$ cat config.mk
export PLATFORM = ihp-sg13g2
export DESIGN_NAME = bcd_down_timer
export DESIGN_NICKNAME = d
export VERILOG_FILES = /design/src/rtl/counter_pkg.sv /design/src/rtl/bcd_down_digit.sv /design/src/rtl/bcd_down_timer.sv
export SDC_FILE = /design/constraint.sdc
export NUM_CORES = 1
export LEC_CHECK = 0
export BUFFER_PORTS_ARGS = -buffer_cell sg13g2_buf_4
export CAP_MARGIN = 40
export CORE_AREA = 24 24 87 90
export CTS_CLUSTER_SIZE = 4
export DETAILED_ROUTE_END_ITERATION = 10
export DIE_AREA = 0 0 111 114
export GPL_TIMING_DRIVEN = 0
export HOLD_SLACK_MARGIN = 0.1
export SYNTH_ARGS = -nofsm -noshare
export SYNTH_HDL_FRONTEND = slang
export SYNTH_HIERARCHICAL = 1
export SYNTH_SLANG_ARGS = --single-unit
$ cat constraint.sdc
create_clock -name clk -period 4.8 [get_ports clk]
set_clock_uncertainty 0.1 [all_clocks]
set_input_delay 0.48 -clock clk [delete_from_list [all_inputs] [get_ports clk]]
set_output_delay 0.48 -clock clk [all_outputs]
set_load 0.02 [all_outputs]
$ cat src/rtl/counter_pkg.sv
// Constants shared by the BCD counter slice: digit width, digit limit and FSM encodings.
package counter_pkg;

    localparam int         BCD_W   = 4;
    localparam logic [3:0] BCD_MAX = 4'd9;

    localparam logic [0:0] IDLE = 1'b0;
    localparam logic [0:0] RUN  = 1'b1;

    function automatic logic bcd_ok(input logic [BCD_W-1:0] d);
        return d <= BCD_MAX;
    endfunction

endpackage

$ cat src/rtl/bcd_down_digit.sv
// One BCD digit of a down counter. A borrow from below decrements it, and a digit at 0
// wraps to 9 and passes the borrow upward.
module bcd_down_digit
    import counter_pkg::*;
(
    input  logic             clk,
    input  logic             clr,
    input  logic             load,
    input  logic [BCD_W-1:0] din,
    input  logic             dec_en,
    input  logic             borrow_in,
    output logic [BCD_W-1:0] q,
    output logic             borrow_out
);

    logic step;

    assign step       = dec_en && borrow_in;
    assign borrow_out = step && (q == '0);

    always_ff @(posedge clk or posedge clr) begin
        if (clr) begin
            q <= '0;
        end else if (load) begin
            q <= din;
        end else if (step) begin
            q <= (q == '0) ? BCD_MAX : q - 4'd1;
        end
    end

endmodule

$ cat src/rtl/bcd_down_timer.sv
// Programmable BCD countdown timer: validated preset load, IDLE/RUN control with pause,
// a one-cycle done pulse when the count reaches zero, and a sticky bad-preset flag.
module bcd_down_timer
    import counter_pkg::*;
#(
    parameter int DIGITS = 2
) (
    input  logic                  clk,
    input  logic                  clr,
    input  logic                  load,
    input  logic [4*DIGITS-1:0]   load_val,
    input  logic                  start,
    input  logic                  pause,
    output logic [4*DIGITS-1:0]   count,
    output logic                  busy,
    output logic                  done,
    output logic                  tc,
    output logic                  err
);

    localparam int W = 4 * DIGITS;
    localparam logic [W-1:0] ONE = W'(1);

    logic [0:0]    state;
    logic          load_ok;
    logic          dig_load;
    logic          dec_en;
    logic          count_zero;
    logic [DIGITS:0] borrow;
    logic          unused_borrow;

    always_comb begin
        load_ok = 1'b1;
        for (int i = 0; i < DIGITS; i++) begin
            if (!bcd_ok(load_val[i*BCD_W +: BCD_W])) load_ok = 1'b0;
        end
    end

    assign count_zero = (count == '0);
    assign tc         = count_zero;
    assign busy       = (state == RUN);
    assign dig_load   = load && load_ok;
    // The zero guard keeps the chain from ever borrowing past 00.
    assign dec_en     = busy && !pause && !load && !count_zero;

    assign borrow[0]     = 1'b1;
    assign unused_borrow = borrow[DIGITS];

    for (genvar g = 0; g < DIGITS; g++) begin : g_digit
        bcd_down_digit u_digit (
            .clk        (clk),
            .clr        (clr),
            .load       (dig_load),
            .din        (load_val[g*BCD_W +: BCD_W]),
            .dec_en     (dec_en),
            .borrow_in  (borrow[g]),
            .q          (count[g*BCD_W +: BCD_W]),
            .borrow_out (borrow[g+1])
        );
    end

    always_ff @(posedge clk or posedge clr) begin
        if (clr) begin
            state <= IDLE;
            done  <= 1'b0;
            err   <= 1'b0;
        end else begin
            done <= 1'b0;
            if (load) begin
                state <= IDLE;
                err   <= !load_ok;
            end else begin
                case (state)
                    IDLE: begin
                        if (start) begin
                            // A held start on a zero count must not produce back-to-back pulses.
                            if (count_zero) done <= !done;
                            else            state <= RUN;
                        end
                    end
                    RUN: begin
                        if (!pause && count == ONE) begin
                            state <= IDLE;
                            done  <= 1'b1;
                        end
                    end
                    default: state <= IDLE;
                endcase
            end
        end
    end

endmodule
$ cat ihp-sg13g2_excerpts/config.mk
# Excerpt of ihp-sg13g2/config.mk
# A value set with ?= is a default, which the design's own settings replace.
export DONT_USE_CELLS += \
sg13g2_lgcp_1 \
sg13g2_sighold \
sg13g2_slgcp_1 \
sg13g2_dfrbp_2
export IO_PLACER_V ?= Metal2
export IO_PLACER_H ?= Metal3
export CORE_MARGIN ?= 17.5
export PLACE_DENSITY ?= 0.65
export MIN_ROUTING_LAYER    ?= Metal2
export MAX_ROUTING_LAYER    ?= Metal5
$ cat ihp-sg13g2_excerpts/tech.lef
# Excerpt of ihp-sg13g2/lef/sg13g2_tech.lef
LAYER Metal1
  TYPE ROUTING ;
  DIRECTION HORIZONTAL ;
  PITCH 0.42 ;
  WIDTH 0.16 ;
END Metal1
LAYER Metal2
  TYPE ROUTING ;
  DIRECTION VERTICAL ;
  PITCH 0.48 ;
  WIDTH 0.20 ;
END Metal2
LAYER Metal3
  TYPE ROUTING ;
  DIRECTION HORIZONTAL ;
  PITCH 0.42 ;
  WIDTH 0.20 ;
END Metal3
LAYER Metal4
  TYPE ROUTING ;
  DIRECTION VERTICAL ;
  PITCH 0.48 ;
  WIDTH 0.20 ;
END Metal4
LAYER Metal5
  TYPE ROUTING ;
  DIRECTION HORIZONTAL ;
  PITCH 0.42 ;
  WIDTH 0.20 ;
END Metal5
# Excerpt of ihp-sg13g2/lef/sg13g2_stdcell.lef
SITE CoreSite
  CLASS CORE ;
  SIZE 0.48 BY 3.78 ;
END CoreSite
$ cat ihp-sg13g2_excerpts/setRC.tcl
# Excerpt of ihp-sg13g2/setRC.tcl
# kohm/um and pF/um, for estimates until the routed wires are extracted.
set_layer_rc -layer Metal2 -resistance 2.53519E-03 -capacitance 1.69121E-04
set_layer_rc -layer Metal3 -resistance 1.54329E-03 -capacitance 1.82832E-04
set_layer_rc -layer Metal4 -resistance 6.31424E-04 -capacitance 1.66454E-04
set_layer_rc -layer Metal5 -resistance 6.84051E-04 -capacitance 8.57431E-05
set_wire_rc -signal -resistance 2.07259E-03 -capacitance 1.73072E-04
set_wire_rc -clock -resistance 2.48603E-03 -capacitance 1.44812E-04
$ cat ihp-sg13g2_excerpts/cells.lib
/* An excerpt, not the whole library; the values are those that the flow read. Cells: for some kinds
   of gate, the type with the most total area after synthesis. It also covers part of the worst
   setup path after layout. Some of that path's arcs have their delay table, with only the index
   points near the path's slews and loads. Other cells, attributes and tables are omitted. */
/* ihp-sg13g2/lib/sg13g2_stdcell_typ_1p20V_25C.lib */
library (sg13g2_stdcell_typ_1p20V_25C) {
  delay_model : table_lookup;
  capacitive_load_unit (1,pf);
  leakage_power_unit : "1pW";
  time_unit : "1ns";
  voltage_unit : "1V";
  nom_temperature : 25;
  nom_voltage : 1.2;
  operating_conditions (sg13g2_stdcell_typ_1p20V_25C) {
    process : 1;
    temperature : 25;
    voltage : 1.2;
  }
  lu_table_template (TIMING_DELAY_7x7ds1) {
    variable_1 : input_net_transition;
    variable_2 : total_output_net_capacitance;
  }
  cell (sg13g2_buf_1) {
    area : 7.2576;
    pin (X) {
      direction : "output";
      function : "A";
      timing () {
        related_pin : "A";
        timing_sense : positive_unate;
        timing_type : combinational;
        cell_rise (TIMING_DELAY_7x7ds1) {
          index_1 ("0.0186, 0.0966");
          index_2 ("0.0234, 0.039");
          values ( \
            "0.115315, 0.158891", \
            "0.149228, 0.192875" \
          );
        }
      }
    }
    pin (A) {
      direction : "input";
      capacitance : 0.00226339;
    }
  }
  cell (sg13g2_dfrbpq_1) {
    area : 48.9888;
    cell_leakage_power : 510.516;
    pin (Q) {
      direction : "output";
      function : "IQ";
      timing () {
        related_pin : "CLK";
        timing_sense : non_unate;
        timing_type : rising_edge;
        cell_rise (TIMING_DELAY_7x7ds1) {
          index_1 ("0.0186, 0.0966, 0.174");
          index_2 ("0.001, 0.0234, 0.039");
          values ( \
            "0.156312, 0.221556, 0.264872", \
            "0.193883, 0.259702, 0.303134", \
            "0.219552, 0.28525, 0.328671" \
          );
        }
      }
    }
    pin (CLK) {
      direction : "input";
      capacitance : 0.00276968;
    }
    pin (D) {
      direction : "input";
      capacitance : 0.00141962;
    }
    pin (RESET_B) {
      direction : "input";
      capacitance : 0.00508666;
    }
    ff (IQ,IQN) {
      clear : "RESET_B'";
      clocked_on : "CLK";
      next_state : "D";
    }
  }
  cell (sg13g2_nand3b_1) {
    area : 12.7008;
    cell_leakage_power : 134.524;
    pin (Y) {
      direction : "output";
      function : "!(!A_N*B*C)";
      timing () {
        related_pin : "C";
        timing_sense : negative_unate;
        timing_type : combinational;
        cell_fall (TIMING_DELAY_7x7ds1) {
          index_1 ("0.0186, 0.0966, 0.174");
          index_2 ("0.001, 0.0234");
          values ( \
            "0.0602347, 0.196311", \
            "0.0852217, 0.226951", \
            "0.10193, 0.253028" \
          );
        }
      }
    }
    pin (A_N) {
      direction : "input";
      capacitance : 0.00222256;
    }
    pin (B) {
      direction : "input";
      capacitance : 0.00297309;
    }
    pin (C) {
      direction : "input";
      capacitance : 0.00298984;
    }
  }
  cell (sg13g2_nor2b_1) {
    area : 9.072;
    cell_leakage_power : 130.258;
    pin (Y) {
      direction : "output";
      function : "!(A+!B_N)";
    }
    pin (A) {
      direction : "input";
      capacitance : 0.00292348;
    }
    pin (B_N) {
      direction : "input";
      capacitance : 0.00226593;
    }
  }
  cell (sg13g2_nor4_2) {
    area : 21.7728;
    pin (Y) {
      direction : "output";
      function : "!(A+B+C+D)";
      timing () {
        related_pin : "C";
        timing_sense : negative_unate;
        timing_type : combinational;
        cell_fall (TIMING_DELAY_7x7ds1) {
          index_1 ("0.0186, 0.0966, 0.174");
          index_2 ("0.001, 0.0468");
          values ( \
            "0.0275481, 0.0803355", \
            "0.0563988, 0.127426", \
            "0.0725338, 0.163737" \
          );
        }
      }
    }
    pin (A) {
      direction : "input";
      capacitance : 0.00575888;
    }
    pin (B) {
      direction : "input";
      capacitance : 0.00571716;
    }
    pin (C) {
      direction : "input";
      capacitance : 0.00567206;
    }
    pin (D) {
      direction : "input";
      capacitance : 0.00553397;
    }
  }
  cell (sg13g2_o21ai_1) {
    area : 9.072;
    cell_leakage_power : 126.64;
    pin (Y) {
      direction : "output";
      function : "!((A1+A2)*B1)";
    }
    pin (A1) {
      direction : "input";
      capacitance : 0.00337155;
    }
    pin (A2) {
      direction : "input";
      capacitance : 0.0033406;
    }
    pin (B1) {
      direction : "input";
      capacitance : 0.00320963;
    }
  }
  cell (sg13g2_or4_1) {
    area : 14.5152;
    cell_leakage_power : 124.109;
    pin (X) {
      direction : "output";
      function : "(A+B+C+D)";
      timing () {
        related_pin : "B";
        timing_sense : positive_unate;
        timing_type : combinational;
        cell_rise (TIMING_DELAY_7x7ds1) {
          index_1 ("0.0966, 0.174");
          index_2 ("0.001, 0.0234");
          values ( \
            "0.108124, 0.176745", \
            "0.13646, 0.206272" \
          );
        }
      }
    }
    pin (A) {
      direction : "input";
      capacitance : 0.00258785;
    }
    pin (B) {
      direction : "input";
      capacitance : 0.00249715;
    }
    pin (C) {
      direction : "input";
      capacitance : 0.00246439;
    }
    pin (D) {
      direction : "input";
      capacitance : 0.00238229;
    }
  }
}
=== The excerpt's cells in the synthesized netlist ===
{| class="wikitable"
|+ Instances and area
! cell !! count !! total area (sq um)
|-
| dfrbpq_1 || 11 || 538.9
|-
| nand3b_1 || 9 || 114.3
|-
| o21ai_1 || 10 || 90.7
|-
| or4_1 || 5 || 72.6
|-
| nor2b_1 || 4 || 36.3
|-
| nor4_2 || 1 || 21.8
|-
| buf_1 || 2 || 14.5
|-
| other types (16) || 45 || 404.6
|-
| total || 87 || 1293.7
|}

=== Worst setup path after layout, arc by arc ===
With extracted wires. A load is pins plus wire; the timer also models wire resistance, so a delay can differ from the table's value at that load.

* Path type: register to register
* Clock arrival at the launching flip-flop: 0.1689 ns

{| class="wikitable"
|+ Arcs
! cell !! timing arc !! edges !! input wire delay (ns) !! slew at the input (ns) !! fanout !! load capacitance (pF) !! arc delay (ns)
|-
| dfrbpq_1 || CLK->Q || rise->rise || 0.0000 || 0.0667 || 2 || 0.0087 || 0.2019
|-
| buf_1 || A->X || rise->rise || 0.0001 || 0.0450 || 8 || 0.0368 || 0.1636
|-
| or4_1 || B->X || rise->rise || 0.0007 || 0.1552 || 2 || 0.0134 || 0.1678
|-
| nor4_2 || C->Y || rise->fall || 0.0002 || 0.0662 || 2 || 0.0118 || 0.0601
|-
| nor4_1 || D->Y || fall->rise || 0.0001 || 0.0651 || 4 || 0.0190 || 0.3031
|-
| nand3b_1 || B->Y || rise->fall || 0.0001 || 0.3634 || 1 || 0.0044 || 0.1548
|-
| buf_4 || A->X || fall->fall || 0.0000 || 0.1042 || 7 || 0.0316 || 0.1237
|-
| nor3_1 || B->Y || fall->rise || 0.0004 || 0.0398 || 2 || 0.0083 || 0.1432
|-
| nand3b_1 || C->Y || rise->fall || 0.0001 || 0.1404 || 1 || 0.0051 || 0.1217
|-
| buf_4 || A->X || fall->fall || 0.0000 || 0.1088 || 6 || 0.0256 || 0.1210
|-
| or4_1 || C->X || fall->fall || 0.0004 || 0.0358 || 1 || 0.0035 || 0.1817
|-
| nand4_1 || C->Y || fall->rise || 0.0000 || 0.0433 || 1 || 0.0037 || 0.0517
|}

* Data arrival time: 1.9654 ns
* Required time: 4.7443 ns
* Slack: 2.7788 ns

==> metrics.txt <==
# TYPE chip_impl_metric gauge
chip_impl_metric{name="worst-endpoint-required",unit="ps"} 4740
chip_impl_metric{name="worst-endpoint-arrival",unit="ps"} 1970
chip_impl_info{name="worst_path_max_delay_cell",value="sg13g2_nor4_1"} 1
chip_impl_metric{name="cap_viol_max_count",unit=""} 0
chip_impl_metric{name="initial_utilization",unit="%"} 33.8
chip_impl_info{name="kind_of_capture_point_of_the_worst_setup_path",value="register"} 1
chip_impl_metric{name="detail_route.vias_per_cell",unit=""} 5.95
chip_impl_metric{name="cp.depth",unit=""} 11
chip_impl_metric{name="remaining_antenna_violation_count",unit=""} 0
chip_impl_metric{name="grt_start_max_net_pins",unit=""} 9
chip_impl_metric{name="powerDensity",unit="mW/mm2"} 159
chip_impl_metric{name="netlist_area",unit="mm2"} 0.00128
chip_impl_info{name="critPathLaunchType",value="register"} 1
chip_impl_metric{name="global_route_usage_over_all_layers",unit="%"} 3.46
chip_impl_metric{name="post_cts.resized_instances",unit=""} 0
chip_impl_metric{name="slew_viol_final",unit=""} 0
chip_impl_metric{name="post-route-period-util",unit="%"} 42.1
chip_impl_metric{name="top_level_ports",unit=""} 25
chip_impl_info{name="crit_startpoint",value="g_digit[0].u_digit/q[1]"} 1
chip_impl_metric{name="grt_pass1_vias",unit=""} 763
chip_impl_metric{name="ys.warnings.count",unit=""} 5
chip_impl_info{name="setup.worst_path.end",value="g_digit[1].u_digit/q[3]"} 1
chip_impl_metric{name="totalNegativeSetupSlack",unit="ps"} 0
chip_impl_metric{name="vias",unit=""} 702
chip_impl_info{name="r2r_start",value="g_digit[0].u_digit/q[1]"} 1
chip_impl_metric{name="grt_pass1_wl",unit="um"} 4720
chip_impl_metric{name="numPortBuffers",unit=""} 24
chip_impl_metric{name="clk_path_buf_depth",unit=""} 2
chip_impl_metric{name="tapcell.inserted",unit=""} 0
chip_impl_metric{name="first_iter_violations",unit=""} 42
chip_impl_info{name="setup.worst_path.class",value="register to register"} 1
chip_impl_metric{name="hold-worst-slack",unit="ps"} 209
chip_impl_metric{name="floorplan.die.height",unit="um"} 114
chip_impl_metric{name="cts-buffers-inserted",unit=""} 3
chip_impl_metric{name="finalWorstPathRequiredPeriod",unit="ps"} 2020
chip_impl_metric{name="aggregate_global_routing_overflow",unit=""} 0
chip_impl_metric{name="drv_fanout",unit=""} 0
chip_impl_info{name="setup_repair_after_global_routing_missed_its_margin",value="false"} 1
chip_impl_info{name="rr_endpoint",value="g_digit[1].u_digit/q[3]"} 1
chip_impl_metric{name="worst-slew-pin-transition",unit="ps"} 363
chip_impl_metric{name="placeableCoreArea",unit="mm2"} 0.00380
chip_impl_metric{name="cts-htree-levels",unit=""} 1
chip_impl_info{name="layout_common_cells",value="sg13g2_buf_4 (26), sg13g2_nand2_1 (11), sg13g2_dfrbpq_1 (11), sg13g2_o21ai_1 (10), sg13g2_nand3b_1 (9)"} 1
chip_impl_metric{name="detail_route.wirelength",unit="um"} 2940
chip_impl_info{name="worstHoldPathType",value="register to register"} 1
chip_impl_metric{name="wire_per_inst",unit="um"} 24.9
chip_impl_metric{name="vdd_drop_max",unit="uV"} 2000
chip_impl_metric{name="floorplan.die_area",unit="mm2"} 0.0127
chip_impl_metric{name="worstSkewPairLatency",unit="ps"} 170
chip_impl_metric{name="path_clk_slew",unit="ps"} 70
chip_impl_info{name="final_common_cell",value="sg13g2_buf_4"} 1
chip_impl_metric{name="syn_to_final_growth",unit="%"} 31.9
chip_impl_info{name="worst_path_dominant_cell_family",value="simple AND/OR/NAND/NOR gates"} 1
chip_impl_metric{name="max_slew_margin",unit="%"} 85.5
chip_impl_metric{name="number_of_antenna_diodes",unit=""} 0
chip_impl_info{name="cts_tree",value="done"} 1
chip_impl_info{name="status",value="finished, final reports clean"} 1
chip_impl_metric{name="timing.fmax",unit="MHz"} 495
chip_impl_metric{name="final_routed_drc_violation_total",unit=""} 0
chip_impl_metric{name="antenna_violations_before_repair",unit=""} 0
chip_impl_metric{name="power.static_leakage",unit="nW"} 141
chip_impl_metric{name="ff2ff_path_depth",unit=""} 11
chip_impl_metric{name="worst-path-max-fanout",unit=""} 8
chip_impl_metric{name="syn_avg_cell_area",unit="um2"} 14.9
chip_impl_metric{name="report.final.setup_viol",unit=""} 0
chip_impl_metric{name="drive_above_1_share",unit="%"} 27.1
chip_impl_info{name="critical_path.cell_chain",value="buf_1 > or4_1 > nor4_2 > nor4_1 > nand3b_1 > buf_4 > nor3_1 > nand3b_1 > buf_4 > or4_1 > nand4_1"} 1
chip_impl_info{name="ctsRootBufferMaster",value="sg13g2_buf_2"} 1
chip_impl_metric{name="cts_post_setup_buffers_inserted",unit=""} 0
chip_impl_metric{name="report.final.hold_viol_count",unit=""} 0
chip_impl_metric{name="slowest_delay",unit="ps"} 300
chip_impl_metric{name="finish.net_count",unit=""} 132
chip_impl_metric{name="ctsHoldBuffers",unit=""} 0
chip_impl_metric{name="cell_rows",unit=""} 16
chip_impl_metric{name="tritoncts_num_sinks",unit=""} 11
chip_impl_metric{name="reg2reg_setup_slack",unit="ps"} 2780
chip_impl_metric{name="place.gp.congestion",unit=""} 0.523
chip_impl_metric{name="hpwl",unit="um"} 2440
chip_impl_metric{name="number_of_cells_produced_by_synthesis",unit=""} 86
chip_impl_metric{name="die_width",unit="um"} 111
chip_impl_metric{name="critical_path.n_buffers_inverters",unit=""} 3
chip_impl_metric{name="first_pass_iters",unit=""} 4
[sequential cells by signal, summed over array words and instances (netlist names)]
| name | cells |
|---|---|
| busy | 1 |
| g_digit.u_digit/q | 8 |
| done | 1 |
| err | 1 |
[tightest hold or removal path: cells and delay by family (launching register included)]
| family | cells | cell delay [ps] |
|---|---|---|
| DFF | 1 | 190 |
| buffers and inverters | 1 | 30 |
| AOI/OAI and AO/OA | 1 | 50 |
[worst min path at each step]
stage | from | cells after the start | to
after floorplan | err | 2 | err
after global placement | err | 2 | err
after detailed placement | err | 2 | err
after CTS | err | 2 | err
after global routing | err | 2 | err
final | err | 2 | err
[power by group]
group | total [mW] | switching, mW | internal [mW]
Sequential | 0.160 | 0.0165 | 0.144
Clock | 0.0320 | 0.0188 | 0.0131
Combinational | 0.0765 | 0.0357 | 0.0408
[final cells by class]
cell class / instances / area, um2
timing repair buffer: 27 / 370
clock inverter: 1 / 5.44
fill: 241 / 2110
inverter: 6 / 32.7
tie: 2 / 14.5
clock buffer: 3 / 27.2
sequential: 11 / 539
multi-input combinational: 64 / 662
buffer: 4 / 43.5
[layer usage]
layer	GRT usage [%]	vias to the layer above	routed length [um]
Metal2	8.21	327	1370
Metal3	5.91	7	1550
Metal1	-	368	-
Metal4	0	0	22
Metal5	0	-	0
[per-stage QoR]
| step | cell area (um2) | std cells | total power, mW | util (%) | setup slack [ps] |
|---|---|---|---|---|---|
| floorplan | 1290 | 87 | 0.200 | - | 3040 |
| global placement | 1640 | 111 | 0.236 | 43.1 | 2840 |
| detailed placement | 1660 | 114 | 0.240 | 43.7 | 2820 |
| CTS | 1690 | 118 | 0.271 | 44.6 | 2780 |
| global route | 1690 | 118 | 0.284 | 44.6 | 2530 |
| finish | 1690 | 118 | 0.269 | 44.6 | 2780 |
Power figures use the tool's default switching activity.
